`src/rtl/btn_counter_ctrl.sv`:
```
// Three-button up/down/clear counter: 2-flop sync, per-button debounce,
// hold-to-auto-repeat FSM, wrap or saturate arithmetic, LED polarity select.
module btn_counter_ctrl #(
    parameter int WIDTH           = 8,
    parameter int DEBOUNCE_CYCLES = 250000,
    parameter int HOLD_CYCLES     = 12500000,
    parameter int REPEAT_CYCLES   = 3125000,
    parameter int SATURATE        = 0,
    parameter int LED_ACTIVE_LOW  = 1
) (
    input  logic             clk,
    input  logic             rst_n,
    input  logic             btn_up,
    input  logic             btn_down,
    input  logic             btn_clr,
    output logic [WIDTH-1:0] count,
    output logic [WIDTH-1:0] led,
    output logic             step
);

    localparam int MAX_DH = (DEBOUNCE_CYCLES > HOLD_CYCLES) ? DEBOUNCE_CYCLES : HOLD_CYCLES;
    localparam int MAX_C  = (MAX_DH > REPEAT_CYCLES) ? MAX_DH : REPEAT_CYCLES;
    localparam int TW     = (MAX_C < 1) ? 1 : $clog2(MAX_C + 1);

    typedef enum logic [1:0] {IDLE, HOLD, REPEAT} state_t;
    typedef enum logic [1:0] {CMD_NONE, CMD_UP, CMD_DN, CMD_CLR} cmd_t;

    // Bit order everywhere: [0]=up, [1]=down, [2]=clr
    logic [2:0]    raw, sync1, sync2, deb, deb_q, rise;
    logic [TW-1:0] deb_cnt [3];

    state_t        state, state_nxt;
    cmd_t          cmd, dir, dir_nxt;
    logic [TW-1:0] timer, timer_nxt;
    logic [WIDTH-1:0] count_nxt;
    logic          do_up, do_dn, do_clr;

    assign raw  = {btn_clr, btn_down, btn_up};
    assign rise = deb & ~deb_q;

    always_ff @(posedge clk) begin
        if (!rst_n) begin
            sync1 <= '0;
            sync2 <= '0;
            deb   <= '0;
            deb_q <= '0;
            for (int unsigned i = 0; i < 3; i++) deb_cnt[i] <= '0;
        end else begin
            sync1 <= raw;
            sync2 <= sync1;
            deb_q <= deb;
            for (int unsigned i = 0; i < 3; i++) begin
                if (sync2[i] != deb[i]) begin
                    if (deb_cnt[i] == TW'(DEBOUNCE_CYCLES - 1)) begin
                        deb[i]     <= sync2[i];
                        deb_cnt[i] <= '0;
                    end else begin
                        deb_cnt[i] <= deb_cnt[i] + TW'(1);
                    end
                end else begin
                    deb_cnt[i] <= '0;
                end
            end
        end
    end

    always_comb begin
        cmd = CMD_NONE;
        if (deb[2])
            cmd = CMD_CLR;
        else if (deb[0] ^ deb[1])
            cmd = deb[0] ? CMD_UP : CMD_DN;
    end

    always_ff @(posedge clk) begin
        if (!rst_n) begin
            state <= IDLE;
            dir   <= CMD_NONE;
            timer <= '0;
            count <= '0;
            step  <= 1'b0;
        end else begin
            state <= state_nxt;
            dir   <= dir_nxt;
            timer <= timer_nxt;
            count <= count_nxt;
            step  <= (count_nxt != count);
        end
    end

    always_comb begin
        state_nxt = state;
        dir_nxt   = dir;
        timer_nxt = timer;
        do_up     = 1'b0;
        do_dn     = 1'b0;
        do_clr    = rise[2];
        unique case (state)
            IDLE: begin
                if ((cmd == CMD_UP && rise[0]) || (cmd == CMD_DN && rise[1])) begin
                    do_up     = (cmd == CMD_UP);
                    do_dn     = (cmd == CMD_DN);
                    dir_nxt   = cmd;
                    timer_nxt = TW'(HOLD_CYCLES - 1);
                    state_nxt = HOLD;
                end
            end
            HOLD, REPEAT: begin
                // Any change of command (NONE, other direction, clear) aborts the press
                if (cmd != dir) begin
                    state_nxt = IDLE;
                    dir_nxt   = CMD_NONE;
                end else if (timer == '0) begin
                    do_up     = (dir == CMD_UP);
                    do_dn     = (dir == CMD_DN);
                    timer_nxt = TW'(REPEAT_CYCLES - 1);
                    state_nxt = REPEAT;
                end else begin
                    timer_nxt = timer - TW'(1);
                end
            end
            default: state_nxt = IDLE;
        endcase
    end

    always_comb begin
        count_nxt = count;
        if (do_clr) begin
            count_nxt = '0;
        end else if (do_up) begin
            if (!(SATURATE != 0 && count == '1)) count_nxt = count + WIDTH'(1);
        end else if (do_dn) begin
            if (!(SATURATE != 0 && count == '0)) count_nxt = count - WIDTH'(1);
        end
    end

    assign led = (LED_ACTIVE_LOW != 0) ? ~count : count;

endmodule

```
`config.mk`:
```
export PLATFORM = ihp-sg13g2
export DESIGN_NAME = btn_counter_ctrl
export DESIGN_NICKNAME = d
export VERILOG_FILES = /design/src/rtl/btn_counter_ctrl.sv
export SDC_FILE = /design/constraint.sdc
export NUM_CORES = 1
export LEC_CHECK = 0
export BUFFER_PORTS_ARGS = -buffer_cell sg13g2_buf_2
export CORE_ASPECT_RATIO = 2
export CORE_MARGIN = 25
export CORE_UTILIZATION = 60
export CTS_CLUSTER_SIZE = 5
export DETAILED_ROUTE_END_ITERATION = 12
export HOLD_SLACK_MARGIN = 0.1
export PLACE_DENSITY = 0.81
export SETUP_SLACK_MARGIN = 0.1
export SYNTH_ARGS = -nofsm -noshare
export SYNTH_HDL_FRONTEND = slang
export SYNTH_SLANG_ARGS = --single-unit
```
`constraint.sdc`:
```
create_clock -name clk -period 2.7 [get_ports clk]
set_input_delay 0.27 -clock clk [delete_from_list [all_inputs] [get_ports clk]]
set_output_delay 0.27 -clock clk [all_outputs]
set_load 0.01 [all_outputs]
```
== Word level (Yosys, flattened, before mapping) ==
Memories as Yosys holds them, arrays and structs flattened.
Index checks and enable logic that the tools add are counted.
Word-level totals
  register bits: 49
  latch bits: 0
  memory bits (writable): 72
  memory bits (read-only): 0
  memories: 1
Memories
  deb_cnt: words 3, width 24, read ports 3, clocked after Yosys merged registers in 0, write ports 3, RTL line 30  | logic [TW-1:0] deb_cnt [3];
Operators by class
  $add $sub $neg: 6
  multiply operators: 0
  divide/modulo/power cells: 0
  magnitude comparators: 0
  equality and inequality tests: 18
  shifts and indexed selects: 0
  mux-type cells: 68
  bitwise gates (word level): 13
  reduce and logical (&&, ||, !) cells: 13
Operator list (count)
  two-way mux 24 bit: 12
  adder 24 x 1 -> 24 bit, second input constant: 3
  equality test 24 x 18 -> 1 bit, second input constant: 3
  one-hot mux 24 bit (2 select lines): 1
  two-way mux 1 bit: 40
  zero test 24 bit: 1
  two-way mux 8 bit: 3
  subtractor 24 x 1 -> 24 bit, second input constant: 1
  two-way mux 2 bit: 8
  bitwise OR 1 bit: 9
  adder 8 x 1 -> 8 bit, second input constant: 1
  != test 8 bit: 1
  inverter 8 bit: 1
  one-hot mux 2 bit (2 select lines): 2
  AND reduction 2 bit: 4
  subtractor 8 x 1 -> 8 bit, second input constant: 1
  equality test 2 x 1 -> 1 bit, second input constant: 3
  equality test 2 bit, second input constant: 3
  != test 2 bit, second input constant: 3
  AND reduction 3 bit: 2
  one-hot mux 1 bit (2 select lines): 2
  AND 3 bit: 1
  != test 1 bit: 3
  != test 3 bit, second input constant: 1
  8 further kinds: 9

== Logic depth before layout (Yosys ltp) ==
Gate-level depths: netlist of the first run.
  word-level depth: 12
  gate-level depth with buffers: 10
  gate-level depth less buffers: 7

== Worst setup path after synthesis of the first run ==
OpenSTA, ideal clock, no wires.
  kind: flip-flop to flip-flop
  start: memory deb_cnt[1][0] in the netlist's numbering
  end: memory deb_cnt[1][17] in the netlist's numbering
  data arrival time: 1356 ps
  required time: 2579 ps
  setup slack: 1223 ps
  stages on the path, launching flop included: 10
  path through: dfrbpq_1 > nand4_1 > nor3_2 > and4_1 > buf_8 > and3_1 > buf_8 > nand4_1 > xor2_1 > nor2_2
RTL lines (RTL line)
  from (decl): 30

== Worst setup path after layout of the first run ==
  start: register timer[0]
  end: register count[7]
On the way
  word-level cells in the longest chain between the ends: 7
  elaborated cells on any way between the ends: 10
RTL lines
  from (decl): RTL line 34  | logic [TW-1:0] timer, timer_nxt;
  from (signal assigned): RTL line 85  | timer <= timer_nxt;
  zero test 24 bit (*): RTL line 113  | end else if (timer == '0) begin
  two-way mux 1 bit: RTL line 113
  two-way mux 1 bit: RTL line 110  | if (cmd != dir) begin
  one-hot mux 1 bit (2 select lines): RTL line 98  | unique case (state)
  two-way mux 8 bit: RTL line 132  | end else if (do_dn) begin
  two-way mux 8 bit (*): RTL line 130  | end else if (do_up) begin
  two-way mux 8 bit (*): RTL line 128  | if (do_clr) begin
  to (signal assigned): RTL line 86  | count <= count_nxt;
  to (decl): RTL line 16  | output logic [WIDTH-1:0] count,
Mark *: on every way between the ends. The rest lies on a longest branch, timed or not.
A chain may end at the register's enable or synchronous reset.

==> results of run 1 <==
per-stage QoR:
stage / cell area [µm²] / setup slack (ps) / std cells
after floorplan: 12320 / 1223 / 795
after global placement: 12220 / 936.5 / 793
after detailed placement: 12220 / 846.8 / 793
after CTS: 13810 / 818.3 / 852
after global routing: 13810 / 629.3 / 852
final: 13810 / 804.3 / 852
power groups by stage:
stage               combinational (W)  clock [W]  sequential [W]
floorplan                   0.0000304          0         0.00246
global placement            0.0000378          0         0.00246
CTS                         0.0000415    0.00247         0.00244
detailed placement          0.0000382          0         0.00246
finish                      0.0000450    0.00245         0.00244
global route                0.0000526    0.00257         0.00244
Yosys cell counts:
| library cell | n | area (µm²) |
|---|---|---|
| a21o_1 | 3 | 38.10 |
| a21oi_1 | 36 | 326.6 |
| a22oi_1 | 6 | 65.09 |
| and2_1 | 17 | 154.2 |
| and3_1 | 4 | 50.80 |
| and4_1 | 8 | 116.1 |
| and4_2 | 1 | 16.33 |
| buf_1 | 25 | 181.4 |
| buf_2 | 12 | 108.9 |
| buf_4 | 4 | 58.06 |
| buf_8 | 4 | 94.35 |
| dfrbpq_1 | 121 | 5928 |
| inv_1 | 34 | 185.1 |
| mux2_1 | 4 | 72.58 |
| nand2_1 | 37 | 268.5 |
| nand2b_1 | 4 | 36.29 |
| nand2b_2 | 1 | 14.52 |
| nand3_1 | 33 | 299.4 |
| nand3b_1 | 2 | 25.40 |
| nand4_1 | 24 | 261.3 |
| nor2_1 | 109 | 791.1 |
| nor2_2 | 2 | 21.77 |
| nor2b_1 | 8 | 72.58 |
| nor3_1 | 18 | 163.3 |
| nor3_2 | 4 | 65.32 |
| nor4_1 | 22 | 239.5 |
| nor4_2 | 3 | 65.32 |
| o21ai_1 | 14 | 127.0 |
| or2_1 | 10 | 90.72 |
| or3_1 | 5 | 63.50 |
| or4_1 | 4 | 58.06 |
| tiehi | 1 | 7.258 |
| xnor2_1 | 52 | 754.8 |
| xor2_1 | 43 | 624.2 |
routing by layer:
metal | global-route usage (%) | up-vias | routed length [µm]
Metal1 | - | 2591 | -
Metal2 | 21.72 | 2141 | 11530
Metal3 | 8.394 | 151 | 5827
Metal4 | 0.6224 | 0 | 1105
Metal5 | 0 | - | 0
kinds of logic (layout without fill, tap and decap cells):
logic type             Yosys count  count (layout)  share of synthesized area [%]
AO/OA/AOI/OAI                   59              59                          4.865
XOR/XNOR                        95              95                          12.05
buffers and inverters           79             136                          5.485
flip-flops                     121             121                          51.79
multiplexers                     4               4                         0.6341
other                            1             121                        0.06341
AND/OR/NAND/NOR                316             316                          25.11
final cells by class:
class	instances	area, µm²	area share [%]
Sequential cell	121	5928	42.91
Multi-Input combinational cell	474	4883	35.34
Clock inverter	7	38.10	0.2758
Inverter	34	185.1	1.340
Timing Repair Buffer	46	399.2	2.889
Clock buffer	49	1504	10.89
Tie cell	121	878.2	6.357
placed cells by master (no fill, tap or decap), types with 24 or more instances in the layout:
cell type,n
a21oi_1,36
buf_8,33
dfrbpq_1,121
inv_1,41
nand2_1,37
nand3_1,33
nand4_1,24
nor2_1,109
tiehi,121
xnor2_1,52
xor2_1,43
critical path, stage by stage, from the launching register on:
cell and delay (ps):
dfrbpq_1 230, nor4_2 260, nand3_1 270, or4_1 260, o21ai_1 270, a22oi_1 220, or3_1 180, a21oi_1 70
worst paths after layout:
kind | slack (ps) | cells past startpoint | end
max | 800 | 7 | count[7]$_SDFF_PN0_
min | 120 | 2 | sync1[2]$_SDFF_PN0_
max reg2reg | 800 | 7 | count[7]$_SDFF_PN0_
min reg2reg | 260 | 1 | sync2[0]$_SDFF_PN0_
state kept, by name, indices dropped and copies added, names as in the netlist:
| signal | count |
|---|---|
| deb_cnt | 72 |
| state | 2 |
| sync2 | 3 |
| dir | 2 |
| sync1 | 3 |
| deb_q | 3 |
| count | 8 |
| timer | 24 |
| deb | 3 |
| step | 1 |
==> flow_summary_export.csv, run 1 <==
group,metric,value,unit
logic_synthesis,ys_seq_elements,121,
power_and_ir_drop,p_total,0.004935,W
cts,cts_resized,0,
global_route,grt_overflow,0,
power_and_ir_drop,p_leak,396.3,nW
timing,setup_viol,0,
die,fp.coreArea,18690,µm²
timing,finClkSkew,10.72,ps
timing,hold_viol_final,0,
layout,final_nets,852,
timing,rsz0062_at_grt,"no",
worst_setup_path,required,2930,ps
layout,area_delta_synth_final,20.70,%
logic_synthesis,synthCells,675,
power_and_ir_drop,p_int,0.004205,W
cts,cts_setup_buffers,0,
worst_setup_path,critPathLaunchType,"flop",
logic_synthesis,synthDistinctLibCells,34,
flow_run,cap_violations,0,
die,taps,0,
route,viasPerCell,5.731,
timing,worst_hold_slack,119.8,ps
logic_synthesis,ys_warn_count,1,
power_and_ir_drop,powerDensity,357.2,nW/µm²
route,wirelength,18460,µm
global_route,antenna_found_initial,0,
worst_setup_path,reg2reg_from,"timer[0]$_SDFFE_PN0P_",
placement,place.port_buffers,21,
timing,fin_crit,1896,ps
timing,relSlewSlack,85.53,%
power_and_ir_drop,clkPwrFrac,49.7,%
cts,root_buffer,"buf_8",
cts,htreeDepth,5,
global_route,grt.total_usage,7.299,%
cts,cts.sinks,121,
layout,drive_gt1_share,9.507,%
timing,maxClockFrequency,527.5,MHz
layout,final_core_util,73.91,%
die,start_util,61.23,%
power_and_ir_drop,pwr-share-seq,49.4,%
worst_setup_path,cp-end-kind,"flop",
layout,fillers,786,
timing,worst_slew_pin_slew,362.7,ps
timing,finalCritPeriodShare,70.21,%
run_status,violations,"fanout limit",
route,first_pass_iters,4,
placement,hpwl,13580,µm
die,die_h,245.3,µm
worst_setup_path,crit_type,"reg -> reg",
cts,insertion_delay,370,ps
logic_synthesis,avgSynthCellArea,16.96,µm²
layout,n_antenna_cell,0,
route,dr_total_vias,4883,
die,rows,51,
run_status,status,"complete, but fails checks",
logic_synthesis,netlist_area,11450,µm²
global_route,grt_pass1_wl,30660,µm
route,drc_errors,0,
timing,drv_fanout,1,
power_and_ir_drop,combPwrFrac,0.9,%
global_route,grt_max_degree,17,
route,wl_per_cell,21.67,µm
cts,cts_buffers,49,
hold_path,hold_class,"in -> reg",
power_and_ir_drop,vdd_drop_max,0.002833,V
cts,path_clk_slew,20,ps
placement,gp_congestion,0.5064,
hold_path,worstHoldStart,"rst_n",
power_and_ir_drop,p_sw_share,14.79,%
cts,tritoncts,"built",
timing,setup_tns,0,ps
route,ant_nets,0,
die,die-area,36220,µm²
worst_setup_path,startpoint,"timer[0]$_SDFFE_PN0P_",
global_route,grt_pass1_vias,4908,
timing,drv_slew,0,
die,die_w,147.7,µm
die,ioPinCount,22,
worst_setup_path,arrival,2130,ps
cts,cts_buffer_depth,3,
route,drt_iter0_drc,342,
power_and_ir_drop,switchingPower,0.0007299,W
logic_synthesis,yosysSeqAreaShare,51.79,%
worst_setup_path,path_max_fanout,6,
cts,hold_buffers,3,
Note: power is estimated with default switching activity, not from simulation.
==> inputs of run 2 (changes only) <==
--- a/config.mk
+++ b/config.mk
@@ -5,6 +5,7 @@
 export SDC_FILE = /design/constraint.sdc
 export NUM_CORES = 1
 export LEC_CHECK = 0
+export ABC_AREA = 1
 export BUFFER_PORTS_ARGS = -buffer_cell sg13g2_buf_2
 export CORE_ASPECT_RATIO = 2
 export CORE_MARGIN = 25
==> constraint.sdc (replaced) <==
create_clock -name clk -period 1.9 [get_ports clk]
set_input_delay 0.19 -clock clk [delete_from_list [all_inputs] [get_ports clk]]
set_output_delay 0.19 -clock clk [all_outputs]
set_load 0.01 [all_outputs]
==> flow_summary_export.csv, run 2 <==
group,metric,value,unit
cts,cts.sinks,121,
logic_synthesis,synthMuxAreaShare,0,%
cts,cts_buffer_depth,3,
cts,htreeDepth,5,
power_and_ir_drop,p_leak,321.0,nW
timing,finalCritPeriodShare,93.21,%
cts,path_clk_slew,20,ps
route,drt_iter0_drc,431,
timing,maxClockFrequency,564.7,MHz
route,drc_errors,0,
logic_synthesis,ys_warn_count,1,
timing,drv_fanout,1,
logic_synthesis,synth_ff_type,"dfrbpq_1",
timing,finClkSkew,9.224,ps
logic_synthesis,synth_compound_area_share,7.346,%
worst_setup_path,critPathLaunchType,"flop",
worst_setup_path,arrival,2010,ps
route,viasPerCell,5.571,
logic_synthesis,synth_common_cells,"dfrbpq_1 (121), nor2_1 (121), inv_1 (107), nor3_1 (72), nand2_1 (59)",
route,wl_per_cell,19.37,µm
layout,drive_gt1_share,13.69,%
route,first_pass_iters,4,
placement,place.port_buffers,21,
cts,tritoncts,"built",
layout,final_cell_mix,"tiehi (121), nor2_1 (117), dfrbpq_1 (117)",
route,wirelength,18680,µm
logic_synthesis,synth_top_cell_area_share,55.18,%
global_route,antenna_found_initial,0,
global_route,grt_max_degree,17,
timing,setup_viol,0,
layout,final_common_cell,"tiehi",
logic_synthesis,ys_seq_elements,121,
run_status,status,"complete, but fails checks",
worst_setup_path,startpoint,"deb_cnt[1][0]$_SDFF_PP0_",
timing,worst_slew_pin_slew,295.9,ps
layout,final_nets,964,
worst_setup_path,crit_type,"reg -> reg",
power_and_ir_drop,powerDensity,569.6,nW/µm²
power_and_ir_drop,p_total,0.007950,W
worst_setup_path,path_max_fanout,4,
hold_path,hold_class,"reg -> reg",
flow_run,cap_violations,0,
logic_synthesis,synth_comb_area_leader,"simple AND/OR/NAND/NOR gates",
hold_path,worstHoldStart,"sync1[1]$_SDFF_PN0_",
timing,setup_ws,129.1,ps
layout,largest_reg_flops,72,
worst_setup_path,cp-end-kind,"flop",
die,taps,0,
die,die_h,239.2,µm
logic_synthesis,synthCells,702,
timing,drv_slew,0,
logic_synthesis,synth_area_leader_cell,"dfrbpq_1",
placement,gp_congestion,0.5486,
route,ant_nets,0,
logic_synthesis,synthTopCellsByArea,"dfrbpq_1 (55%), nor2_1 (8.2%), nor3_1 (6.1%)",
worst_setup_path,required,2140,ps
die,start_util,61.65,%
timing,relSlewSlack,88.20,%
layout,regMostFlops,"deb_cnt",
die,die_w,144.6,µm
timing,rsz0062_at_grt,"yes",
layout,n_antenna_cell,0,
global_route,grt.total_usage,7.426,%
global_route,grt_pass1_wl,30370,µm
layout,reg_top3,"deb_cnt x72, timer x24, count x8",
cts,insertion_delay,370,ps
die,fp.coreArea,17430,µm²
worst_setup_path,reg2reg_from,"deb_cnt[1][0]$_SDFF_PP0_",
logic_synthesis,avgSynthCellArea,15.30,µm²
layout,fillers,655,
die,rows,49,
logic_synthesis,synth_simple_gate_area_share,29.96,%
logic_synthesis,yosysSeqAreaShare,55.18,%
global_route,grt_pass1_vias,5049,
layout,fin_area,13960,µm²
logic_synthesis,synth-xor-area-share,0.9458,%
cts,root_buffer,"buf_8",
timing,fin_crit,1771,ps
power_and_ir_drop,vdd_drop_max,0.006018,V
route,dr_total_vias,5370,
cts,cts_buffers,49,
placement,hpwl,12830,µm
die,ioPinCount,22,
timing,hold_viol_final,0,
global_route,grt_overflow,0,
run_status,violations,"fanout limit",
layout,multi_input_area,4184,µm²
logic_synthesis,netlist_area,10740,µm²
placement,dp_slack,84.13,ps
placement,place_area,11890,µm²
logic_synthesis,synthDistinctLibCells,31,
layout,final_core_util,80.10,%
layout,regArea,5935,µm²
die,die-area,34600,µm²
layout,area_delta_synth_final,29.93,%
## run 2: cell count changes after synthesis, moves of 18 or more
cell     delta
nand2_1    +22
o21ai_1    +18
nor3_1     +54
inv_1      +73
xor2_1     -41
xnor2_1    -47
## run 2: metrics by stage
stage / hold WS, ps / TNS (ps) / std cells
finish: 256.8 / 0 / 964
global route: 283.1 / -40.83 / 964
CTS: 259.5 / 0 / 919
detailed placement: 249.9 / 0 / 855
global placement: 243.9 / 0 / 855
floorplan: 241.2 / 0 / 822
## run 2: kinds of logic after synthesis
| group | Yosys count |
|---|---|
| and+or+nand+nor | 367 |
| buffers and inverters | 123 |
| DFF | 121 |
| AOI/OAI and AO/OA | 83 |
| xor gates and xnor gates | 7 |
| other | 1 |
## run 2: final cells by class
cell class | count | area share, %
Clock buffer | 49 | 10.78
Clock inverter | 7 | 0.2730
Inverter | 109 | 4.316
Multi-Input combinational cell | 457 | 29.98
Sequential cell | 121 | 42.52
Tie cell | 121 | 6.291
Timing Repair Buffer | 100 | 5.849
## run 2: worst paths after layout
| check | endpoint | slack, ps | cells past startpoint |
|---|---|---|---|
| worst min-delay path | sync2[1]$_SDFF_PN0_ | 260 | 2 |
| worst max-delay path | deb_cnt[1][13]$_SDFF_PP0_ | 130 | 15 |
| worst max register to register | deb_cnt[1][13]$_SDFF_PP0_ | 130 | 15 |
| worst min register to register | sync2[1]$_SDFF_PN0_ | 260 | 2 |
## run 2: per-layer routing
layer | wire length [µm] | global-route usage, % | part of all wire, %
Metal5 | 0 | 0 | 0
Metal4 | 1532 | 0.7956 | 8.2
Metal3 | 5971 | 8.651 | 32
Metal2 | 11170 | 21.96 | 60
## run 2: critical path, stage by stage, from the launching register on
cell	delay (ps)
dfrbpq_2	190
nand2_2	70
nor3_2	90
nand4_1	180
nor3_2	150
nand4_1	180
nor3_2	170
buf_1	110
buf_1	70
buf_1	70
buf_1	70
buf_1	70
buf_1	70
buf_1	60
buf_1	70
nor3_1	30
## run 2: repair_timing
action	CTS	global route
gates resized for setup	1	26
hold buffers	4	0
setup endpoints to repair	3	36
cloned	0	0
pin swaps	3	24
hold endpoints to repair	8	0
setup buffers	4	45
## run 2: report_power, final
group,switching [W],internal (W)
Clock,0.000966,0.00250
Sequential,0.0000441,0.00359
Combinational,0.000537,0.000312
